File: config.mk
export PLATFORM = asap7
export DESIGN_NAME = path_payoff_acc_flat
export DESIGN_NICKNAME = d
export VERILOG_FILES = /design/src/rtl/path_payoff_acc_if.sv /design/src/rtl/path_payoff_acc.sv /design/src/flat_wrapper.sv
export SDC_FILE = /design/constraint.sdc
export NUM_CORES = 1
export LEC_CHECK = 0
export ABC_AREA = 1
export BUFFER_PORTS_ARGS = -buffer_cell BUFx2_ASAP7_75t_R
export CELL_PAD_IN_SITES_DETAIL_PLACEMENT = 1
export CELL_PAD_IN_SITES_GLOBAL_PLACEMENT = 2
export CORE_AREA = 1 1 14.5 20.1
export CORNER = TC
export DETAILED_ROUTE_END_ITERATION = 12
export DIE_AREA = 0 0 15.5 21.1
export PLACE_DENSITY_LB_ADDON = 0.1
export SETUP_SLACK_MARGIN = 30.0
export SYNTH_ARGS = -nofsm -noshare
export SYNTH_HDL_FRONTEND = slang
export SYNTH_SLANG_ARGS = --single-unit
File: constraint.sdc
# times in ps, capacitances in fF
create_clock -name clk -period 500 [get_ports clk]
set_input_delay 25 -clock clk [delete_from_list [all_inputs] [get_ports clk]]
set_output_delay 25 -clock clk [all_outputs]
set_load 10 [all_outputs]
File: src/rtl/path_payoff_acc_if.sv
// Signal bundle between the price-path generator side and the payoff accumulator.
// There is no back-pressure: a sample with in_valid=1 is taken in its own cycle, or dropped when the accumulator is not counting.
interface path_payoff_acc_if #(
  parameter int LOG2_PATHS = 8
);
  logic                start;
  logic [11:0]         strike;
  logic                is_put;
  logic                in_valid;
  logic [11:0]         in_path;
  logic                gen_clear;
  logic                busy;
  logic                done;
  logic [11:0]         price;
  logic [LOG2_PATHS:0] paths_done;
  logic [1:0]          dbg_state;

  modport master (
    output start, strike, is_put, in_valid, in_path,
    input  gen_clear, busy, done, price, paths_done, dbg_state
  );

  modport slave (
    input  start, strike, is_put, in_valid, in_path,
    output gen_clear, busy, done, price, paths_done, dbg_state
  );
endinterface

File: src/rtl/path_payoff_acc.sv
// Accumulates European call/put payoffs over 2^LOG2_PATHS Monte Carlo paths
// and reports the truncated mean as the option price.
module path_payoff_acc #(
  parameter int DAYS       = 16,
  parameter int LOG2_PATHS = 8,
  parameter int FLUSH_CYC  = 3
) (
  input  logic              clk,
  input  logic              rst_n,
  path_payoff_acc_if.slave  bus
);

  localparam int DW = (DAYS > 1) ? $clog2(DAYS) : 1;
  localparam int FW = (FLUSH_CYC > 1) ? $clog2(FLUSH_CYC) : 1;
  localparam int AW = 12 + LOG2_PATHS;
  localparam int PW = LOG2_PATHS + 1;
  localparam logic [DW-1:0] DAY_LAST  = DW'(DAYS - 1);
  localparam logic [FW-1:0] FLUSH_END = FW'(FLUSH_CYC - 1);
  localparam logic [PW-1:0] PATH_LAST = PW'((2 ** LOG2_PATHS) - 1);

  typedef enum logic [1:0] {IDLE, RUN, FLUSH, DONE} state_t;

  state_t          state;
  logic [11:0]     strike_q;
  logic            is_put_q;
  logic [DW-1:0]   day_cnt;
  logic [FW-1:0]   flush_cnt;
  logic [AW-1:0]   acc;
  logic [11:0]     price_q;
  logic [PW-1:0]   paths_q;
  logic            gen_clear_q;
  logic            busy_q;
  logic            done_q;

  logic [11:0]     payoff;
  logic [AW-1:0]   acc_sum;

  // Payoff is clamped at zero, so equal price and strike pays nothing either way.
  always_comb begin
    payoff = '0;
    if (is_put_q) begin
      if (strike_q > bus.in_path) payoff = strike_q - bus.in_path;
    end else begin
      if (bus.in_path > strike_q) payoff = bus.in_path - strike_q;
    end
    acc_sum = acc + AW'(payoff);
  end

  always_ff @(posedge clk or negedge rst_n) begin
    if (!rst_n) begin
      state       <= IDLE;
      strike_q    <= '0;
      is_put_q    <= 1'b0;
      day_cnt     <= '0;
      flush_cnt   <= '0;
      acc         <= '0;
      price_q     <= '0;
      paths_q     <= '0;
      gen_clear_q <= 1'b0;
      busy_q      <= 1'b0;
      done_q      <= 1'b0;
    end else begin
      gen_clear_q <= 1'b0;
      done_q      <= 1'b0;
      case (state)
        IDLE: begin
          if (bus.start) begin
            strike_q    <= bus.strike;
            is_put_q    <= bus.is_put;
            day_cnt     <= '0;
            flush_cnt   <= '0;
            acc         <= '0;
            paths_q     <= '0;
            gen_clear_q <= 1'b1;
            busy_q      <= 1'b1;
            state       <= FLUSH;
          end
        end
        FLUSH: begin
          // Samples still draining out of the generator pipeline are dropped here.
          if (flush_cnt == FLUSH_END) begin
            flush_cnt <= '0;
            state     <= RUN;
          end else begin
            flush_cnt <= flush_cnt + 1'b1;
          end
        end
        RUN: begin
          if (bus.in_valid) begin
            if (day_cnt == DAY_LAST) begin
              day_cnt <= '0;
              acc     <= acc_sum;
              paths_q <= paths_q + 1'b1;
              if (paths_q == PATH_LAST) begin
                price_q <= acc_sum[AW-1:LOG2_PATHS];
                done_q  <= 1'b1;
                state   <= DONE;
              end else begin
                gen_clear_q <= 1'b1;
                state       <= FLUSH;
              end
            end else begin
              day_cnt <= day_cnt + 1'b1;
            end
          end
        end
        DONE: begin
          busy_q <= 1'b0;
          state  <= IDLE;
        end
        default: state <= IDLE;
      endcase
    end
  end

  assign bus.gen_clear  = gen_clear_q;
  assign bus.busy       = busy_q;
  assign bus.done       = done_q;
  assign bus.price      = price_q;
  assign bus.paths_done = paths_q;
  assign bus.dbg_state  = state;

endmodule

File: src/flat_wrapper.sv
// flat-port wrapper written by rule: the top's interface ports become plain ports
module path_payoff_acc_flat 
#(
  parameter int DAYS       = 16,
  parameter int LOG2_PATHS = 8,
  parameter int FLUSH_CYC  = 3
)
  (clk, rst_n, bus_start, bus_strike, bus_is_put, bus_in_valid, bus_in_path, bus_gen_clear, bus_busy, bus_done, bus_price, bus_paths_done, bus_dbg_state);
  path_payoff_acc_if #(.LOG2_PATHS(LOG2_PATHS)) bus_i ();
  input  logic clk;
  input  logic rst_n;
  input wire logic [$bits(bus_i.start)-1:0] bus_start;
  input wire logic [$bits(bus_i.strike)-1:0] bus_strike;
  input wire logic [$bits(bus_i.is_put)-1:0] bus_is_put;
  input wire logic [$bits(bus_i.in_valid)-1:0] bus_in_valid;
  input wire logic [$bits(bus_i.in_path)-1:0] bus_in_path;
  output wire logic [$bits(bus_i.gen_clear)-1:0] bus_gen_clear;
  output wire logic [$bits(bus_i.busy)-1:0] bus_busy;
  output wire logic [$bits(bus_i.done)-1:0] bus_done;
  output wire logic [$bits(bus_i.price)-1:0] bus_price;
  output wire logic [$bits(bus_i.paths_done)-1:0] bus_paths_done;
  output wire logic [$bits(bus_i.dbg_state)-1:0] bus_dbg_state;
  assign bus_i.start = bus_start;
  assign bus_i.strike = bus_strike;
  assign bus_i.is_put = bus_is_put;
  assign bus_i.in_valid = bus_in_valid;
  assign bus_i.in_path = bus_in_path;
  assign bus_gen_clear = bus_i.gen_clear;
  assign bus_busy = bus_i.busy;
  assign bus_done = bus_i.done;
  assign bus_price = bus_i.price;
  assign bus_paths_done = bus_i.paths_done;
  assign bus_dbg_state = bus_i.dbg_state;
  path_payoff_acc #(.DAYS(DAYS), .LOG2_PATHS(LOG2_PATHS), .FLUSH_CYC(FLUSH_CYC)) u_core (.clk(clk), .rst_n(rst_n), .bus(bus_i));
endmodule
-- Word level (Yosys, flattened, before mapping)
Cells that the tools add are included.
Widths: inputs -> output; s select.
- bits in latches: 0
- bits in registers: 65
- memory bits (read-only): 0
- logic and storage cells: 75
- RAM bits: 0
- bits of input ports: 29
- memories kept: 0
- div/mod/pow operators: 0
- add/subtract/negate cells: 6
- bitwise operators: 0
- shift operators: 0
- reduce and logical (&&, ||, !) cells: 11
- $mul: 0
- order comparisons: 2
- equality and inequality tests: 10
- mux-type cells: 35
- operator list (kind ; number):
    $mux 20 ; 3
    $pmux 20 s2 ; 1
    $mux 12 ; 3
    $mux 9 ; 3
    $gt 12x12->1 ; 2
    $sub 12x12->12 ; 2
    $add 20x12->20 ; 1
    $pmux 9 s2 ; 1
    $mux 2 ; 6
    $mux 4 ; 3
    $reduce_and 4->1 ; 3
    $mux 1 ; 10
    $add 9x1->9 const B ; 1
    $eq 9x8->1 const B ; 1
    $pmux 2 s4 ; 1
    $pmux 4 s2 ; 1
    $eq 2x2->1 const B ; 3
    $reduce_and 2->1 ; 3
    $reduce_bool 2->1 ; 3
    $add 4x1->4 const B ; 1
    $eq 4x4->1 const B ; 1
    $ne 2x1->1 const B ; 2
    $ne 2x2->1 const B ; 2
    $pmux 1 s2 ; 2
    other kinds (5) ; 5

-- Longest topological paths before layout
Gate-level depths: netlist of run 1.
- word-level depth: 7
- gate-level depth with buffers: 19
- depth with buffers taken out: 19

-- Worst setup path after synthesis of run 1
OpenSTA, ideal clock, no wires.
- path type: reg2reg
- start point: reg u_core.strike_q[1]
- end point: reg u_core.price_q[0] (netlist: u_core.bus.price[0])
- setup slack: -50.4 ps
- arrival: 530.4 ps
- stages on the path, launching flop included: 19
- data required time: 480.0 ps
- buffers on the path: 0
- cell sequence: DFFASRHQNx1 > INVx1 > FAx1 > INVx1 > OAI21x1 > INVx1 > NOR2x1 > NOR2x2 > OAI21x1 > NOR2x1 > FAx1 > NOR2x1 > AND2x2 > NOR2x1 > NOR2x1 > NOR2x1 > XNOR2x2 > NAND2x1 > OA21x2
- longest elaborated chain between the ends: 4
- ends and longest elaborated chain (item ; RTL line ; RTL):
    start, declared ; path_payoff_acc.sv:24 ; logic [11:0] strike_q;
    start signal, assigned ; path_payoff_acc.sv:68 ; strike_q <= bus.strike;
    $sub 12x12->12, or another cell as far along ; path_payoff_acc.sv:44 ; if (bus.in_path > strike_q) payoff = bus.in_path - strike_q;
    $mux 12 (on tied branches) ; path_payoff_acc.sv:44, path_payoff_acc.sv:42 ;
    $mux 12 * ; path_payoff_acc.sv:41 ; if (is_put_q) begin
    $add 20x12->20 * ; path_payoff_acc.sv:46 ; acc_sum = acc + AW'(payoff);
    end signal, assigned ; path_payoff_acc.sv:95 ; price_q <= acc_sum[AW-1:LOG2_PATHS];
    end, declared ; path_payoff_acc.sv:29 ; logic [11:0] price_q;
Mark *: on every way between the ends. The rest lies on a longest branch, timed or not.
A chain may end at the register's enable or synchronous reset.

-- Final worst setup path of run 1
- start point: reg u_core.strike_q[5]
- end point: reg u_core.price_q[0] (netlist: u_core.bus.price[0])
Same word-level chain as after synthesis.

==> results of run 1 <==
-- report_power, final --
group	leakage (nW)	internal, mW	switching (mW)
Sequential	10.0	0.180	0.0466
Combinational	81.9	0.650	0.801
Clock	2.11	0.0479	0.0689
-- logic make-up after synthesis --
group | Yosys count
buf+inv | 117
xor+xnor | 46
flops | 65
other cells | 1
compound gates | 205
simple gates | 299
fa+ha+maj | 3
-- layout make-up --
class                   count  area share (%)
clock buffers              10           0.935
inverters                 106            3.92
repair buffers            236            16.7
clock inverters             6           0.668
flip-flops and latches     65            20.5
tie cells                  65            2.37
well taps                 140            3.40
multi-input cells         553            51.5
-- sequential cells by signal, indices dropped and copies added (netlist names) --
register	flops
u_core.bus.busy	1
u_core.bus.gen_clear	1
u_core.is_put_q	1
u_core.bus.done	1
u_core.bus.price	12
u_core.bus.dbg_state	2
u_core.day_cnt	4
u_core.flush_cnt	2
u_core.bus.paths_done	9
u_core.strike_q	12
u_core.acc	20
-- cells in the final DEF, fill, tap and decap left out, types with 3 or more instances in the layout --
cell,n
BUFx3,142
NOR2x1,104
INVx1,102
NAND2x1,91
BUFx2,83
OAI21x1,74
DFFASRHQNx1,65
TIEHIx1,65
AOI21x1,55
AO21x1,39
XOR2x2,32
NAND2x2,23
NAND3x1,21
AND2x2,18
OA21x2,16
NOR2x2,12
XNOR2x2,12
AND3x1,9
BUFx4,9
BUFx6f,9
AO32x1,8
NOR3x1,7
OAI22x1,7
OR2x2,5
INVx2,3
AO21x2,3
OR3x1,3
FAx1,3
-- worst max path at each step --
stage	endpoint	slack [ps]	cells after the start
3_5_place_dp	u_core.bus.price[0]$_DFFE_PN0P_	-12	17
5_1_grt	u_core.bus.price[0]$_DFFE_PN0P_	-28	16
2_1_floorplan	u_core.bus.price[0]$_DFFE_PN0P_	-39	18
6_report	u_core.bus.price[0]$_DFFE_PN0P_	-7	16
3_3_place_gp	u_core.acc[14]$_DFFE_PN0P_	-8	19
4_1_cts	u_core.bus.price[0]$_DFFE_PN0P_	-7	16
-- critical path, cell delays in order (launching register included) --
cell and delay (ps):
DFFASRHQNx1 83, NAND2x1 35, OA21x2 31, AOI21x1 14, OAI21x1 29, NOR2x2 28, BUFx3 27, NAND2x1 16
NAND2x2 17, XOR2x2 46, NOR2x1 23, NAND2x1 20, NOR2x1 20, NOR2x1 16, XNOR2x2 39, NAND2x1 12
OA21x2 27
-- layer usage --
| metal | up-vias | routed length, um |
|---|---|---|
| M4 | 35 | 72 |
| M3 | 150 | 1310 |
| M7 | - | 0 |
| M1 | 2891 | - |
| M6 | 0 | 0 |
| M2 | 3826 | 742 |
| M5 | 0 | 38 |
-- timing repair --
item,CTS,global route
setup buffers,28,14
pin swaps,44,39
resized for setup,24,13
hold buffers,29,0
endpoints found under the setup margin,26,28
endpoints found under the hold margin,24,0
==> results.cfg, run 1 <==
[status]
run_status = finished with violations
violations = negative setup slack

[place]
dpl_cell_area_sq_um = 111
placement.setup.worst_slack_ps = -12.0
dp_hpwl_um = 1820
finalWeightedCongestion = 0.556
place.detailed.instances = 1094
port_buffers = 54

[sta]
post-route-min-period_ps = 507
max_slew.worst_pin.slew_ps = 231
finalHoldViolCount = 0
holdWs_ps = 2.45
report.final.setup_viol = 6
final.setup_skew_ps = 5.03
final_tns_setup_ps = -22.5
slew_headroom_pct = 27.8
slew_violations = 0
finalCritPeriodShare_pct = 101
fmaxAchievable_mhz = 1970
grt_setup_unrepaired = true
final_critical_path_setup_slack_ps = -7.40

[power]
power_per_cell_area_mw_per_mm2 = 14900
vdd.ir_drop.worst_mv = 2.99
power.total_mw = 1.79
p_leak_nw = 94.0

[synth]
synth_top_cell_area_share_pct = 27.2
synthTopCellsByCount = NAND2x1 (108), NOR2x1 (108), INVx1 (106)
avgSynthCellArea_sq_um = 0.123
synth_seq_cells = 65
synth_top_area_cell = DFFASRHQNx1
synth_xor_xnor_area_share_pct = 8.19
synthesis.instances = 736
synth.area.top_cells = DFFASRHQNx1 (27%), NAND2x1 (10%), NOR2x1 (10%)
synth-compound-area-share_pct = 25.2
main_combinational_cell_family_by_area_after_synthesis = simple AND/OR/NAND/NOR gates
synth_simple_gate_area_share_pct = 32.5
postSynth.topFlopCell = DFFASRHQNx1
async_flop_share_pct = 100
synth_area_sq_um = 90.5
seq_area_frac_synth_pct = 27.2
synth_warnings = 1
netlist-cell-type-count = 30
area_share_of_fa_ha_maj_cells_after_synthesis_pct = 0.677

[global_route]
top_usage_layer = M3
grt_pass1_wl_um = 3520
grt_pass1_vias = 7371
global_route.overflow_total = 0
globalRouteTotalUtil_pct = 8.34
grt_util_m4_pct = 1.69
grt.m2_usage_pct = 15.3
grtUsagem3_pct = 20.7
grt_start_max_net_pins = 45

[final_layout]
post_route_design_area_sq_um = 120
flow.area_growth_from_synthesis_pct = 32.8
fin_nets = 1068
diodes = 0
layout-drive-gt1-share_pct = 37.0
stdcell_count = 1181
multi_input_comb_area_sq_um = 61.9
fillerInstances = 1817
fin_util_pct = 47.3
sequential_cell_area_sq_um = 24.6

[drt]
firstDrtPassIters = 3
ant_nets = 0
via_count = 6902
vias_per_instance = 5.84
initial_detailed_routing_violation_count = 87
route.final.wire_length_um = 2160
wire_per_inst_um = 1.83
drc = 0

[critical_path]
crit_start = u_core.strike_q[5]$_DFFE_PN0P_
r2r.worst_path.cells = 16
critical_path.reg2reg.startpoint = u_core.strike_q[5]$_DFFE_PN0P_
cp-end-kind = flop
critical_path_required_ps = 548
worstPathArrival_ps = 556
reg2reg_setup_slack_ps = -7
critPathLaunchType = flop
worstReg2RegEnd = u_core.bus.price[0]$_DFFE_PN0P_
critical_path_class = reg2reg
critical_path.max_fanout = 6

[floorplanning]
chipWidth_um = 15.5
ports = 55
dieHeight_um = 21.1
design.die.area_sq_um = 327
rows = 70
core_area_sq_um = 254
start_util_pct = 35.6

[hold_path]
min_path_type = in2async

[clock_network]
cts_root_buffer = BUFx4
max-clock-path-buffers = 2
skew_pair_late_insertion_delay_ps = 66
cts.reportedPaths.clkPinSlew_ps = 26
cts_bufs_inserted = 9
cts_tree = built
clock_sink_total = 65
h-tree-depth = 3

[flow_run]
max_cap_violations = 0
Power figures use the tool's default switching activity.
==> inputs of run 2 (changes only) <==
Settings changed: CELL_PAD_IN_SITES_DETAIL_PLACEMENT 1 to 0, CELL_PAD_IN_SITES_GLOBAL_PLACEMENT 2 to 1, CORE_AREA 1 1 14.5 20.1 to 1 1 12.6 17.4, DIE_AREA 0 0 15.5 21.1 to 0 0 13.6 18.4.
Clock period 500 ps to 535 ps, I/O delays scaled along.
==> run 2 against run 1 <==
Net effect: the flow now finishes without violations; power is 14% lower; core utilization rose by 14 points; clock power shrank 5%; final cell count is 7.4% lower; cell area decreased by 5.0%; critical path type unchanged; largest power group unchanged.
==> results.cfg, run 2 (same netlist as run 1, synthesis figures left out) <==
[status]
run_status = finished clean

[critical_path]
reg2reg_setup_slack_ps = 40
critPathSlowestCell = DFFASRHQNx1
critical_path_required_ps = 581
critical-path-top-delay-family = simple AND/OR/NAND/NOR gates
cp-end-kind = flop
critical_path.max_fanout = 5
cp_slowest_stage_delay_ps = 71
r2r.worst_path.cells = 17
critical_path.cell_chain = BUFx3 > XNOR2x2 > NOR2x2 > BUFx3 > AOI21x1 > NAND2x1 > XOR2x2 > NAND2x2 > NAND2x2 > XOR2x2 > NOR2x2 > NAND3x1 > NAND2x1 > NAND2x1 > AND2x4 > XOR2x1 > AOI21x1
worstPathArrival_ps = 540
critical_path.reg2reg.startpoint = u_core.strike_q[5]$_DFFE_PN0P_
worstReg2RegEnd = u_core.bus.price[7]$_DFFE_PN0P_
critical_path_class = reg2reg
path_buf_inv = 2
worst_path_most_repeated_cell = NAND2x1
critPathLaunchType = flop

[floorplanning]
dieHeight_um = 18.4
chipWidth_um = 13.6
ports = 55
start_util_pct = 48.3
core_area_sq_um = 187
design.die.area_sq_um = 250
rows = 60

[sta]
slew_violations = 0
finalCritPeriodShare_pct = 92.5
grt_setup_unrepaired = true
report.final.setup_viol = 0
finalHoldViolCount = 0
final_critical_path_setup_slack_ps = 40.3
fmaxAchievable_mhz = 2020
final_tns_setup_ps = 0
slew_headroom_pct = 27.9
post-route-min-period_ps = 495
max_slew.worst_pin.slew_ps = 231
final.setup_skew_ps = 5.16

[drt]
ant_nets = 0
vias_per_instance = 6.11
wire_per_inst_um = 1.70
drc = 0
initial_detailed_routing_violation_count = 68
via_count = 6682
route.final.wire_length_um = 1860
firstDrtPassIters = 3

[final_layout]
diodes = 0
fin_util_pct = 60.9
flow.area_growth_from_synthesis_pct = 26.1
layout-drive-gt1-share_pct = 33.5
largest_register = u_core.acc
mostFrequentLayoutCells = INVx1 (104), NOR2x1 (99), NAND2x1 (84)
post_route_design_area_sq_um = 114
most_common_library_cell_in_the_layout_ignoring_fill_and_taps = INVx1
fin_nets = 1001
fillerInstances = 1078
largest_register_ffs = 20
multi_input_comb_area_sq_um = 62.5
sequential_cell_area_sq_um = 24.6

[place]
placement.setup.worst_slack_ps = -1.00
dpl_cell_area_sq_um = 103
finalWeightedCongestion = 0.543
dp_hpwl_um = 1520
port_buffers = 54

[clock_network]
max-clock-path-buffers = 2
cts_bufs_inserted = 9
cts.reportedPaths.clkPinSlew_ps = 25
cts_tree = built
h-tree-depth = 3
clock_sink_total = 65
skew_pair_late_insertion_delay_ps = 66
cts_root_buffer = BUFx4

[global_route]
grt_util_m4_pct = 2.03
grtUsagem3_pct = 22.2
global_route.overflow_total = 0
grt_pass1_wl_um = 3020
grt.m2_usage_pct = 18.8
grt_start_max_net_pins = 46
grt_pass1_vias = 6481
top_usage_layer = M3
globalRouteTotalUtil_pct = 9.41

[power]
power_per_cell_area_mw_per_mm2 = 13600
vdd.ir_drop.worst_mv = 3.39
p_leak_nw = 85.1

[hold_path]
min_path_type = in2async

[flow_run]
max_cap_violations = 0
-- run 2: cell types whose count changed in the layout (fill, tap and decap cells not counted), sizes merged --
cell / previous run / this run
BUF: 246 / 179
-- run 2: per-layer routing --
metal	vias up	wire length [um]
M1	2757	-
M2	3709	640
M3	179	1090
M4	37	93
M5	0	43
M6	0	0
M7	-	0
-- run 2: power by group --
part	switching [mW]	total [mW]	internal (mW)
Sequential	0.0434	0.212	0.169
Combinational	0.718	1.23	0.508
Clock	0.0657	0.111	0.0450
-- run 2: worst max path at each step --
stage | endpoint | slack (ps) | startpoint | depth (start not counted)
floorplan | u_core.bus.price[0]$_DFFE_PN0P_ | -4 | u_core.strike_q[1]$_DFFE_PN0P_ | 18
global placement | u_core.acc[15]$_DFFE_PN0P_ | 2 | u_core.strike_q[5]$_DFFE_PN0P_ | 17
detailed placement | u_core.acc[15]$_DFFE_PN0P_ | -1 | u_core.strike_q[5]$_DFFE_PN0P_ | 17
CTS | u_core.bus.price[8]$_DFFE_PN0P_ | 29 | u_core.strike_q[5]$_DFFE_PN0P_ | 17
global route | u_core.bus.price[0]$_DFFE_PN0P_ | 22 | u_core.strike_q[5]$_DFFE_PN0P_ | 20
finish | u_core.bus.price[7]$_DFFE_PN0P_ | 40 | u_core.strike_q[5]$_DFFE_PN0P_ | 17
-- run 2: final cells by class --
type | count | share of cell area (%)
timing repair buffer | 169 | 12.2
tie | 65 | 2.49
multi-input combinational | 553 | 54.8
sequential | 65 | 21.6
clock inverter | 6 | 0.716
tap | 120 | 3.07
clock buffer | 10 | 0.984
inverter | 106 | 4.09
-- run 2: per-stage QoR --
stage	power (mW)	hold WS (ps)	cells
final	1.55	3.86	1094
after detailed placement	1.28	51.6	998
after floorplan	1.13	5.59	800
after global routing	1.61	6.66	1094
after global placement	1.27	51.4	998
after CTS	1.44	0.591	1060
-- run 2: what timing repair did --
action                                  in CTS  in global routing
setup buffers                               18                 33
hold buffers                                28                  1
endpoints found under the setup margin      21                 23
pin swaps                                   10                 63
resized for setup                           10                 37
cloned                                       0                  0
hold endpoints to repair                    16                  1
==> inputs of run 3 (changes only) <==
Settings changed: CORE_AREA 1 1 12.6 17.4 to 1 1 13.3 16.5, DIE_AREA 0 0 13.6 18.4 to 0 0 14.3 17.5.
==> run 3 against run 2 <==
Net effect: final cell count is 2.3% lower; die area hardly changed; fmax is 2.3% lower; critical endpoint is now u_core.bus.price[0]$_DFFE_PN0P_.
==> results.cfg, run 3 (same netlist as run 1, synthesis figures left out) <==
[critical_path]
cp_num_cells = 17
worstReg2RegEnd = u_core.bus.price[0]$_DFFE_PN0P_
cp_slowest_stage_delay_ps = 82
critPathLaunchType = flop
path_buf_inv = 0
r2r.worst_path.cells = 17
critical-path-top-delay-family = simple AND/OR/NAND/NOR gates
critPathSlowestCell = DFFASRHQNx1
critical_path_class = reg2reg
critical_path.endpoint = u_core.bus.price[0]$_DFFE_PN0P_
worstPathArrival_ps = 554
crit_start = u_core.strike_q[5]$_DFFE_PN0P_
critical_path.cell_chain = XOR2x2 > NAND2x2 > NOR2x2 > NAND2x2 > NOR2x2 > NOR2x2 > OAI21x1 > NOR2x1 > FAx1 > NOR2x1 > AND2x2 > NOR2x1 > NOR2x1 > NOR2x1 > XNOR2x2 > NAND2x1 > OA21x2
critical_path_required_ps = 583
critical_path.reg2reg.startpoint = u_core.strike_q[5]$_DFFE_PN0P_
critical_path.max_fanout = 8
reg2reg_setup_slack_ps = 29
worst_path_most_repeated_cell = NOR2x1
cp-end-kind = flop

[floorplanning]
design.die.area_sq_um = 250
rows = 57
chipWidth_um = 14.3
ports = 55
start_util_pct = 47.9
dieHeight_um = 17.5
core_area_sq_um = 189

[clock_network]
max-clock-path-buffers = 2
cts_bufs_inserted = 9
clock_sink_total = 65
h-tree-depth = 3
skew_pair_late_insertion_delay_ps = 65
cts.reportedPaths.clkPinSlew_ps = 24
cts_tree = built
cts_root_buffer = BUFx4

[sta]
slew_headroom_pct = 55.4
finalCritPeriodShare_pct = 94.6
post-route-min-period_ps = 506
grt_setup_unrepaired = true
max_slew.worst_pin.slew_ps = 143
slew_violations = 0
finalHoldViolCount = 0
final_critical_path_setup_slack_ps = 28.6
holdWs_ps = 8.35
final_tns_setup_ps = 0
report.final.setup_viol = 0
fmaxAchievable_mhz = 1970
final.setup_skew_ps = 4.55

[global_route]
globalRouteTotalUtil_pct = 9.30
grt_pass1_wl_um = 3020
global_route.overflow_total = 0
grt_pass1_vias = 6539
grt_start_max_net_pins = 34

[final_layout]
fillerInstances = 1063
largest_register = u_core.acc
layout-drive-gt1-share_pct = 30.2
largest_register_ffs = 20
most_common_library_cell_in_the_layout_ignoring_fill_and_taps = INVx1
flow.area_growth_from_synthesis_pct = 22.5
fin_nets = 982
mostFrequentLayoutCells = INVx1 (105), NOR2x1 (104), NAND2x1 (94)
fin_util_pct = 58.7
stdcell_count = 1069
diodes = 0

[drt]
via_count = 6634
route.final.wire_length_um = 1830
top_layer_used = M5
detailroute.wirelength.m4_um = 89
wire_per_inst_um = 1.71
ant_nets = 0
drc = 0
firstDrtPassIters = 3
drt-m2-wl_um = 660
vias_per_instance = 6.21
routed-wl-m3_um = 1040
initial_detailed_routing_violation_count = 47

[place]
finalWeightedCongestion = 0.566
dp_hpwl_um = 1510
placement.setup.worst_slack_ps = 7.75
port_buffers = 54
place.detailed.instances = 992

[power]
power_per_cell_area_mw_per_mm2 = 13300
p_leak_nw = 80.8
total_switching_power_mw = 0.793
power.share.combinational_pct = 78.0
p_seq_share_pct = 14.5
pwr-share-clk_pct = 7.5
vdd.ir_drop.worst_mv = 3.23
power.share.switching_pct = 53.8
internal_power_mw = 0.681

[flow_run]
max_cap_violations = 0

[status]
run_status = finished clean

[hold_path]
min_path_type = in2async
-- run 3: power by group through the flow --
stage               logic [mW]  registers, mW  clock network (mW)
floorplan                0.906          0.220                   0
global placement          1.06          0.217                   0
detailed placement        1.07          0.219                   0
CTS                       1.12          0.214               0.113
global route              1.20          0.216               0.118
finish                    1.15          0.213               0.110
-- run 3: worst min path at each step --
stage	start	depth (start not counted)	slack, ps	endpoint
4_1_cts	bus_in_valid	3	0.5	u_core.day_cnt[2]$_DFFE_PN0P_
2_1_floorplan	rst_n	0	6	u_core.acc[0]$_DFFE_PN0P_
3_5_place_dp	bus_strike[9]	2	51	u_core.strike_q[9]$_DFFE_PN0P_
5_1_grt	bus_strike[6]	4	8	u_core.strike_q[6]$_DFFE_PN0P_
6_report	rst_n	3	8	u_core.bus.price[11]$_DFFE_PN0P_
3_3_place_gp	bus_strike[7]	2	51	u_core.strike_q[7]$_DFFE_PN0P_
-- run 3: stage by stage --
step	cell area [sq um]	power, mW
global route	111	1.54
detailed placement	103	1.29
CTS	109	1.44
floorplan	93.4	1.13
global placement	103	1.28
finish	111	1.47
-- run 3: layer usage --
metal,vias to the layer above,global-route usage (%)
M1,2721,-
M2,3673,18.6
M3,202,21.9
M4,38,2.07
M5,0,2.12
M6,0,0
M7,-,0
-- run 3: worst register-to-register path, stage delays in order, from the launching register on --
cell and delay, ps:
DFFASRHQNx1 82, XOR2x2 51, NAND2x2 15, NOR2x2 18
NAND2x2 15, NOR2x2 16, NOR2x2 27, OAI21x1 27
NOR2x1 23, FAx1 35, NOR2x1 20, AND2x2 26
NOR2x1 15, NOR2x1 24, NOR2x1 18, XNOR2x2 40
NAND2x1 11, OA21x2 26
-- run 3: layout make-up --
type	instances	area, sq um	share of cell area [%]
multi-input combinational	553	61.3	55.4
sequential	65	24.6	22.2
timing repair buffer	150	12.0	10.9
inverter	106	4.65	4.20
tap	114	3.32	3.00
tie	65	2.84	2.57
clock buffer	12	1.37	1.24
clock inverter	4	0.612	0.553
-- run 3: timing repair --
action | 4_1_cts | 5_1_grt
gates cloned | 0 | 0
hold buffers | 30 | 1
resized for setup | 8 | 16
endpoints found under the setup margin | 23 | 21
hold endpoints to repair | 46 | 1
setup buffers | 18 | 12
pin swaps | 13 | 28
